[config.mk]
export PLATFORM = asap7
export DESIGN_NAME = sram_port_arbiter_flat
export DESIGN_NICKNAME = d
export VERILOG_FILES = /design/src/rtl/sram_port_arbiter_pkg.sv /design/src/rtl/sram_port_arbiter_if.sv /design/src/rtl/sram_port_arbiter_fill.sv /design/src/rtl/sram_port_arbiter.sv /design/src/flat_wrapper.sv
export SDC_FILE = /design/constraint.sdc
export NUM_CORES = 1
export LEC_CHECK = 0
export ABC_CLOCK_PERIOD_IN_PS = 505
export BUFFER_PORTS_ARGS = -buffer_cell BUFx2_ASAP7_75t_R
export CORE_ASPECT_RATIO = 1.1
export CORE_MARGIN = 1.2
export CORE_UTILIZATION = 55
export CORNER = BC
export CTS_BUF_LIST = BUFx16f_ASAP7_75t_R
export DETAILED_ROUTE_END_ITERATION = 16
export HOLD_SLACK_MARGIN = 15.0
export PLACE_DENSITY = 0.95
export SLEW_MARGIN = 5
export SYNTH_ARGS = -nofsm -noshare
export SYNTH_HDL_FRONTEND = slang
export SYNTH_SLANG_ARGS = --single-unit
[constraint.sdc]
# times in ps, capacitances in fF
create_clock -name clk -period 505 [get_ports clk]
set_clock_uncertainty 10 [all_clocks]
set_input_delay 101 -clock clk [delete_from_list [all_inputs] [get_ports clk]]
set_output_delay 101 -clock clk [all_outputs]
set_load 0.5 [all_outputs]
[src/rtl/sram_port_arbiter_pkg.sv]
// Shared display-subsystem definitions: RAM geometry, read-return tags and
// fill engine states.
package sram_port_arbiter_pkg;

    localparam int RAM_DATA_WIDTH = 8;
    localparam int RAM_ADDR_WIDTH = 16;
    localparam int RAM_SIZE       = 65536;

    // Which client owns the data coming back from the RAM this cycle
    typedef enum logic [1:0] {
        TAG_NONE = 2'd0,
        TAG_VID  = 2'd1,
        TAG_GM   = 2'd2
    } rd_tag_e;

    typedef enum logic [1:0] {
        FILL_IDLE = 2'd0,
        FILL_RUN  = 2'd1,
        FILL_DONE = 2'd2
    } fill_state_e;

endpackage

[src/rtl/sram_port_arbiter_if.sv]
// Client-side bus of the sprite RAM arbiter: video fetcher, game logic and
// fill control. master = client side, slave = arbiter side.
interface sram_port_arbiter_if
    import sram_port_arbiter_pkg::*;
#(
    parameter int DATA_WIDTH = RAM_DATA_WIDTH,
    parameter int ADDR_WIDTH = RAM_ADDR_WIDTH
);
    logic                  vid_req;
    logic [ADDR_WIDTH-1:0] vid_addr;
    logic                  vid_rvalid;
    logic [DATA_WIDTH-1:0] vid_rdata;
    logic                  vid_miss;

    logic                  gm_req;
    logic                  gm_we;
    logic [ADDR_WIDTH-1:0] gm_addr;
    logic [DATA_WIDTH-1:0] gm_wdata;
    logic                  gm_gnt;
    logic                  gm_rvalid;
    logic [DATA_WIDTH-1:0] gm_rdata;

    logic                  fill_start;
    logic [ADDR_WIDTH-1:0] fill_base;
    logic [ADDR_WIDTH:0]   fill_len;
    logic [DATA_WIDTH-1:0] fill_value;
    logic                  fill_busy;
    logic                  fill_done;

    modport master (
        output vid_req, vid_addr,
        input  vid_rvalid, vid_rdata, vid_miss,
        output gm_req, gm_we, gm_addr, gm_wdata,
        input  gm_gnt, gm_rvalid, gm_rdata,
        output fill_start, fill_base, fill_len, fill_value,
        input  fill_busy, fill_done
    );

    modport slave (
        input  vid_req, vid_addr,
        output vid_rvalid, vid_rdata, vid_miss,
        input  gm_req, gm_we, gm_addr, gm_wdata,
        output gm_gnt, gm_rvalid, gm_rdata,
        input  fill_start, fill_base, fill_len, fill_value,
        output fill_busy, fill_done
    );

endinterface

[src/rtl/sram_port_arbiter_fill.sv]
// Fill engine: writes one value over an address range, one word per granted
// cycle, stalling whenever the arbiter gives the port to another client.
//
//   state     | meaning
//   ----------+-----------------------------------------------------------
//   FILL_IDLE | waiting for fill_start; parameters latched on start
//   FILL_RUN  | requesting the port; one write per fill_ack
//   FILL_DONE | one-cycle fill_done pulse, then back to idle
module sram_fill_engine
    import sram_port_arbiter_pkg::*;
#(
    parameter int DATA_WIDTH = RAM_DATA_WIDTH,
    parameter int ADDR_WIDTH = RAM_ADDR_WIDTH
) (
    input  logic                  clk,
    input  logic                  reset,
    input  logic                  fill_start,
    input  logic [ADDR_WIDTH-1:0] fill_base,
    input  logic [ADDR_WIDTH:0]   fill_len,
    input  logic [DATA_WIDTH-1:0] fill_value,
    input  logic                  fill_ack,
    output logic                  fill_req,
    output logic [ADDR_WIDTH-1:0] fill_addr,
    output logic [DATA_WIDTH-1:0] fill_wdata,
    output logic                  fill_busy,
    output logic                  fill_done
);

    fill_state_e           state;
    logic [ADDR_WIDTH:0]   remaining;

    assign fill_req = fill_busy;

    // Fill sequencing: latch on start, count remaining words down per ack
    always_ff @(posedge clk or posedge reset) begin
        if (reset) begin
            state      <= FILL_IDLE;
            remaining  <= '0;
            fill_addr  <= '0;
            fill_wdata <= '0;
            fill_busy  <= 1'b0;
            fill_done  <= 1'b0;
        end else begin
            unique case (state)
                FILL_IDLE: begin
                    fill_done <= 1'b0;
                    if (fill_start) begin
                        fill_addr  <= fill_base;
                        remaining  <= fill_len;
                        fill_wdata <= fill_value;
                        if (fill_len == '0) begin
                            state     <= FILL_DONE;
                            fill_done <= 1'b1;
                        end else begin
                            state     <= FILL_RUN;
                            fill_busy <= 1'b1;
                        end
                    end
                end
                FILL_RUN: begin
                    if (fill_ack) begin
                        fill_addr <= fill_addr + ADDR_WIDTH'(1);
                        remaining <= remaining - (ADDR_WIDTH+1)'(1);
                        if (remaining == (ADDR_WIDTH+1)'(1)) begin
                            state     <= FILL_DONE;
                            fill_busy <= 1'b0;
                            fill_done <= 1'b1;
                        end
                    end
                end
                FILL_DONE: begin
                    fill_done <= 1'b0;
                    state     <= FILL_IDLE;
                end
                default: begin
                    state     <= FILL_IDLE;
                    fill_busy <= 1'b0;
                    fill_done <= 1'b0;
                end
            endcase
        end
    end

endmodule

[src/rtl/sram_port_arbiter.sv]
// Single-port sprite RAM arbiter: video > game > fill, with a starvation
// guard that lets a long-waiting game request jump ahead of video. Read data
// is steered back to the requester one cycle later by a registered tag.
module sram_port_arbiter
    import sram_port_arbiter_pkg::*;
#(
    parameter int DATA_WIDTH   = RAM_DATA_WIDTH,
    parameter int ADDR_WIDTH   = RAM_ADDR_WIDTH,
    parameter int STARVE_LIMIT = 8
) (
    input  logic                  clk,
    input  logic                  reset,
    sram_port_arbiter_if.slave    bus,
    output logic                  ram_en,
    output logic                  ram_we,
    output logic [ADDR_WIDTH-1:0] ram_addr,
    output logic [DATA_WIDTH-1:0] ram_wdata,
    input  logic [DATA_WIDTH-1:0] ram_rdata
);

    localparam int SW = (STARVE_LIMIT > 0) ? $clog2(STARVE_LIMIT + 1) : 1;

    rd_tag_e               rd_tag;
    logic [SW-1:0]         starve_cnt;
    logic                  starve_hit;
    logic                  vid_win;
    logic                  gm_win;
    logic                  fill_req;
    logic                  fill_ack;
    logic [ADDR_WIDTH-1:0] fill_addr;
    logic [DATA_WIDTH-1:0] fill_wdata;

    sram_fill_engine #(
        .DATA_WIDTH (DATA_WIDTH),
        .ADDR_WIDTH (ADDR_WIDTH)
    ) u_fill (
        .clk        (clk),
        .reset      (reset),
        .fill_start (bus.fill_start),
        .fill_base  (bus.fill_base),
        .fill_len   (bus.fill_len),
        .fill_value (bus.fill_value),
        .fill_ack   (fill_ack),
        .fill_req   (fill_req),
        .fill_addr  (fill_addr),
        .fill_wdata (fill_wdata),
        .fill_busy  (bus.fill_busy),
        .fill_done  (bus.fill_done)
    );

    // Pick this cycle's winner and drive the RAM port from it
    always_comb begin
        starve_hit = (STARVE_LIMIT != 0) && (starve_cnt == SW'(STARVE_LIMIT)) && bus.gm_req;
        vid_win    = bus.vid_req && !starve_hit;
        gm_win     = bus.gm_req && !vid_win;
        fill_ack   = fill_req && !vid_win && !gm_win;
        ram_en     = 1'b0;
        ram_we     = 1'b0;
        ram_addr   = '0;
        ram_wdata  = '0;
        if (vid_win) begin
            ram_en   = 1'b1;
            ram_addr = bus.vid_addr;
        end else if (gm_win) begin
            ram_en    = 1'b1;
            ram_we    = bus.gm_we;
            ram_addr  = bus.gm_addr;
            ram_wdata = bus.gm_wdata;
        end else if (fill_ack) begin
            ram_en    = 1'b1;
            ram_we    = 1'b1;
            ram_addr  = fill_addr;
            ram_wdata = fill_wdata;
        end
    end

    assign bus.gm_gnt     = gm_win;
    assign bus.vid_miss   = bus.vid_req && !vid_win;
    assign bus.vid_rvalid = (rd_tag == TAG_VID);
    assign bus.gm_rvalid  = (rd_tag == TAG_GM);
    assign bus.vid_rdata  = ram_rdata;
    assign bus.gm_rdata   = ram_rdata;

    // Remember who issued this cycle's read so next cycle's data goes to them
    always_ff @(posedge clk or posedge reset) begin
        if (reset) begin
            rd_tag <= TAG_NONE;
        end else if (vid_win) begin
            rd_tag <= TAG_VID;
        end else if (gm_win && !bus.gm_we) begin
            rd_tag <= TAG_GM;
        end else begin
            rd_tag <= TAG_NONE;
        end
    end

    // Count consecutive denied game cycles, saturating at the limit
    always_ff @(posedge clk or posedge reset) begin
        if (reset) begin
            starve_cnt <= '0;
        end else if (!bus.gm_req || gm_win) begin
            starve_cnt <= '0;
        end else if (starve_cnt != SW'(STARVE_LIMIT)) begin
            starve_cnt <= starve_cnt + SW'(1);
        end
    end

endmodule

[src/flat_wrapper.sv]
// flat-port wrapper written by rule: the top's interface ports become plain ports
module sram_port_arbiter_flat import sram_port_arbiter_pkg::*;
#(
    parameter int DATA_WIDTH   = RAM_DATA_WIDTH,
    parameter int ADDR_WIDTH   = RAM_ADDR_WIDTH,
    parameter int STARVE_LIMIT = 8
)
  (clk, reset, ram_en, ram_we, ram_addr, ram_wdata, ram_rdata, bus_vid_req, bus_vid_addr, bus_vid_rvalid, bus_vid_rdata, bus_vid_miss, bus_gm_req, bus_gm_we, bus_gm_addr, bus_gm_wdata, bus_gm_gnt, bus_gm_rvalid, bus_gm_rdata, bus_fill_start, bus_fill_base, bus_fill_len, bus_fill_value, bus_fill_busy, bus_fill_done);
  sram_port_arbiter_if #(.DATA_WIDTH(DATA_WIDTH), .ADDR_WIDTH(ADDR_WIDTH)) bus_i ();
  input  logic clk;
  input  logic reset;
  output logic ram_en;
  output logic ram_we;
  output logic [ADDR_WIDTH-1:0] ram_addr;
  output logic [DATA_WIDTH-1:0] ram_wdata;
  input  logic [DATA_WIDTH-1:0] ram_rdata;
  input wire logic [$bits(bus_i.vid_req)-1:0] bus_vid_req;
  input wire logic [$bits(bus_i.vid_addr)-1:0] bus_vid_addr;
  output wire logic [$bits(bus_i.vid_rvalid)-1:0] bus_vid_rvalid;
  output wire logic [$bits(bus_i.vid_rdata)-1:0] bus_vid_rdata;
  output wire logic [$bits(bus_i.vid_miss)-1:0] bus_vid_miss;
  input wire logic [$bits(bus_i.gm_req)-1:0] bus_gm_req;
  input wire logic [$bits(bus_i.gm_we)-1:0] bus_gm_we;
  input wire logic [$bits(bus_i.gm_addr)-1:0] bus_gm_addr;
  input wire logic [$bits(bus_i.gm_wdata)-1:0] bus_gm_wdata;
  output wire logic [$bits(bus_i.gm_gnt)-1:0] bus_gm_gnt;
  output wire logic [$bits(bus_i.gm_rvalid)-1:0] bus_gm_rvalid;
  output wire logic [$bits(bus_i.gm_rdata)-1:0] bus_gm_rdata;
  input wire logic [$bits(bus_i.fill_start)-1:0] bus_fill_start;
  input wire logic [$bits(bus_i.fill_base)-1:0] bus_fill_base;
  input wire logic [$bits(bus_i.fill_len)-1:0] bus_fill_len;
  input wire logic [$bits(bus_i.fill_value)-1:0] bus_fill_value;
  output wire logic [$bits(bus_i.fill_busy)-1:0] bus_fill_busy;
  output wire logic [$bits(bus_i.fill_done)-1:0] bus_fill_done;
  assign bus_i.vid_req = bus_vid_req;
  assign bus_i.vid_addr = bus_vid_addr;
  assign bus_vid_rvalid = bus_i.vid_rvalid;
  assign bus_vid_rdata = bus_i.vid_rdata;
  assign bus_vid_miss = bus_i.vid_miss;
  assign bus_i.gm_req = bus_gm_req;
  assign bus_i.gm_we = bus_gm_we;
  assign bus_i.gm_addr = bus_gm_addr;
  assign bus_i.gm_wdata = bus_gm_wdata;
  assign bus_gm_gnt = bus_i.gm_gnt;
  assign bus_gm_rvalid = bus_i.gm_rvalid;
  assign bus_gm_rdata = bus_i.gm_rdata;
  assign bus_i.fill_start = bus_fill_start;
  assign bus_i.fill_base = bus_fill_base;
  assign bus_i.fill_len = bus_fill_len;
  assign bus_i.fill_value = bus_fill_value;
  assign bus_fill_busy = bus_i.fill_busy;
  assign bus_fill_done = bus_i.fill_done;
  sram_port_arbiter #(.DATA_WIDTH(DATA_WIDTH), .ADDR_WIDTH(ADDR_WIDTH), .STARVE_LIMIT(STARVE_LIMIT)) u_core (.clk(clk), .reset(reset), .bus(bus_i), .ram_en(ram_en), .ram_we(ram_we), .ram_addr(ram_addr), .ram_wdata(ram_wdata), .ram_rdata(ram_rdata));
endmodule
==> summary.txt <==
Timing
  • Slew margin rel.: 0.340
  • Final setup vio count: 0
  • Post-layout min period: about 390 ps
  • PnR worst setup slack: 117 ps
  • TNS Setup: 0 ps
  • Worst Max-Slew Pin Slew: about 210 ps
  • Pins Over Slew Limit: 0
  • F_max: around 2600 MHz
  • Period Utilization, post-route: 0.768
  • Hold Fails Final Rpt: 0
  • RSZ-0062 raised after global routing: no

Setup path
  • CP cell instances: BUFx2 > NOR3x1 > AO32x1 > BUFx2
  • CP Buf/Inv Count: 2
  • R2r startpoint: u_core.u_fill.state[0]
  • Kind of critical path: primary input to output pin
  • Critical Path Fanout Max: between 50 and 60
  • CP max stage delay: 59 ps
  • Startpoint Class: primary input
  • CP most frequent cell: BUFx2
  • WP data arrival: roughly 280 ps
  • CP delay by family, top: buffers and inverters
  • Critical Path Sink Type: output pin
  • Critical Path Start: bus_gm_req
  • Critical-path top delay cell: NOR3x1
  • Crit path required time: 394 ps

Clock network
  • Clock root buffer: BUFx16f
  • Hold Buf Count CTS: 0
  • Num CTS Buffers: 5
  • Clock Pin Slew Worst Setup and Hold Paths: approximately 9.7 ps
  • CTS H-tree lvls: 2
  • Clock tree buffer depth: 2
  • CTS tree: built
  • Clk Latency, worst-skew pair: between 30 and 40 ps
  • Setup Fix Bufs, Post-CTS: 0
  • Post-CTS sizing: 0
  • CTS Sinks: between 50 and 60

Global routing
  • Routing usage on M3: 0.192
  • First-pass GRT wire length: between 1.5 and 2 mm
  • GR Overflow Total: 0
  • Number of global-route vias before repair: around 4300
  • Global routing usage on M4: 0.0354
  • M2 Track Usage GR: 0.216
  • GRT busiest layer: M2
  • GRT Overall Usage: 0.0967
  • Largest net degree at the start of global routing: 52

Placed design
  • Final GP Congestion: around 0.56
  • IO Port Bufs: between 100 and 150
  • Dpl cell area: roughly 64 um^2
  • DP Cell Count: about 640
  • Post-DP HPWL: approximately 950 um
  • DP Worst Slack: 111 ps

Logic synthesis
  • Synth warnings: 1
  • Synthesized flop and latch total: just over 50
  • Synth top area cells: DFFASRHQNx1, OA21x2, AO21x1
  • Post-Syn Instances: ~440
  • Number of distinct library cells after synthesis: 34
  • Syn_area_per_cell: around 0.13 um^2
  • Area leader, netlist: DFFASRHQNx1
  • Sequential fraction of the synthesis area: 0.353
  • Netlist Area Pre-Place: 54.7 um^2
  • Share of the synthesized area in the top cell type: 0.353

Min path
  • Hold path startpoint: u_core.u_fill.fill_done
  • Worst hold path type: flip-flop to flip-flop

Routing
  • # DRC: 0
  • DRT M2 WL: about 400 um
  • Via count: between 4000 and 5000
  • Post-route ant nets: 0
  • M3 WL: between 600 and 700 um
  • DRT Pass-1 Iters: 4
  • Drt wl/cell: between 1.5 and 2 um
  • Drt total wl: 1.24 mm
  • DR vias/cell: slightly above 7
  • M4 wire length: 170 um
  • Initial DRC count: 200

Cells and area
  • Fin cells: between 600 and 700
  • Antenna Cells: 0
  • Layout Nets: ~660
  • P&R area growth vs syn: 21.1%
  • Commonest cells after routing, fill and taps aside: BUFx2, DFFASRHQNx1, TIEHIx1
  • Most common cell after layout, fill and taps aside: BUFx2
  • Final instance area: approximately 66 um^2
  • Share of layout cells above drive strength 1: 0.394

Floorplanning
  • Die Y: approximately 13 um
  • Cell Rows: 38
  • Die footprint: 153 um^2
  • Initial Util: 0.565
  • Area of the core: roughly 97 um^2
  • Die width: around 12 um
  • Io pins: 143

Pwr
  • Worst vdd ir: 2700 uV
  • PwrDens: 4930 nW/um^2
  • Pleak: 39.2 nW

Flow run
  • Max-cap violations: 0

Outcome
  • Status: completed
## Yosys cell counts (all sizes together)
library cell and n:
NAND3 1, AND4 7, INV 50, OAI22 7, OR2 26, OR4 12
NOR3 1, OR5 3, AND5 3, AND3 14, NOR2 6, BUF 48
AO32 10, AO21 47, TIEHI 1, AOI211 1, AOI21 6, AO221 1
NAND2 10, OAI21 19, AO22 5, OA211 4, DFFASRHQN 51, AND2 10
OA22 2, AOI22 14, OR3 30, XOR2 1, OA21 46
## registers in the layout, indices dropped and copies added (netlist names)
name and cells:
u_core.u_fill.remaining 17, u_core.u_fill.fill_addr 16, u_core.u_fill.fill_wdata 8, u_core.starve_cnt 4
u_core.rd_tag 2, u_core.u_fill.state 2, u_core.u_fill.fill_busy 1, u_core.u_fill.fill_done 1
## path summary, 6_finish.rpt
| kind | slack [ps] | to | depth (start not counted) |
|---|---|---|---|
| max in group asynchronous | 287 | u_core.u_fill.fill_addr[10] | 3 |
| min reg2reg | 31 | u_core.u_fill.fill_done | 1 |
| max | 117 | ram_wdata[1] | 4 |
| max reg2reg | 162 | u_core.u_fill.remaining[1] | 6 |
| min | 31 | u_core.u_fill.fill_done | 1 |
| min in group asynchronous | 114 | u_core.u_fill.remaining[4] | 2 |
## report_power, final
group	internal (W)	total, W	switching, W
clock network	0.0000946	0.000159	0.0000645
logic	0.0000291	0.0000521	0.0000230
registers	0.000113	0.000115	0.00000260
## layer usage
metal | vias up | share of wire
M7 | - | 0
M6 | 0 | 0
M5 | 9 | 0.048
M4 | 74 | 0.14
M3 | 366 | 0.49
M2 | 2378 | 0.33
M1 | 1737 | -
## per-stage QoR
stage / hold WS, ps / utilization / power, W
2_1_floorplan: 28.0 / - / 0.000148
3_3_place_gp: 29.5 / 0.664 / 0.000169
3_5_place_dp: 30.7 / 0.664 / 0.000170
4_1_cts: 31.1 / 0.683 / 0.000327
5_1_grt: 32.4 / 0.683 / 0.000335
6_report: 30.9 / 0.683 / 0.000327
## worst reg2reg max path, stage delays in order, from the launching register on
cell and delay, ps:
DFFASRHQNx1 60, INVx1 30, AND2x2 64, AO21x1 82
BUFx6f 41, OA21x2 25, OA22x2 17
## cell families after synthesis
family / count (synthesis) / share of synthesized area
compound gates: 162 / 0.323
buf+inv: 98 / 0.109
flops: 51 / 0.353
other cells: 1 / 0.000799
xor+xnor: 1 / 0.00293
simple gates: 123 / 0.210
## cell type report
type / count / area [um^2]
clock buffers: 5 / 1.60
clock inverters: 3 / 0.292
fillers: 487 / 30.7
inverters: 50 / 2.22
multi-input cells: 286 / 29.4
flip-flops and latches: 51 / 19.3
well taps: 76 / 2.22
tie cells: 51 / 2.23
repair buffers: 122 / 9.01
(Power assumes the default switching activity.)
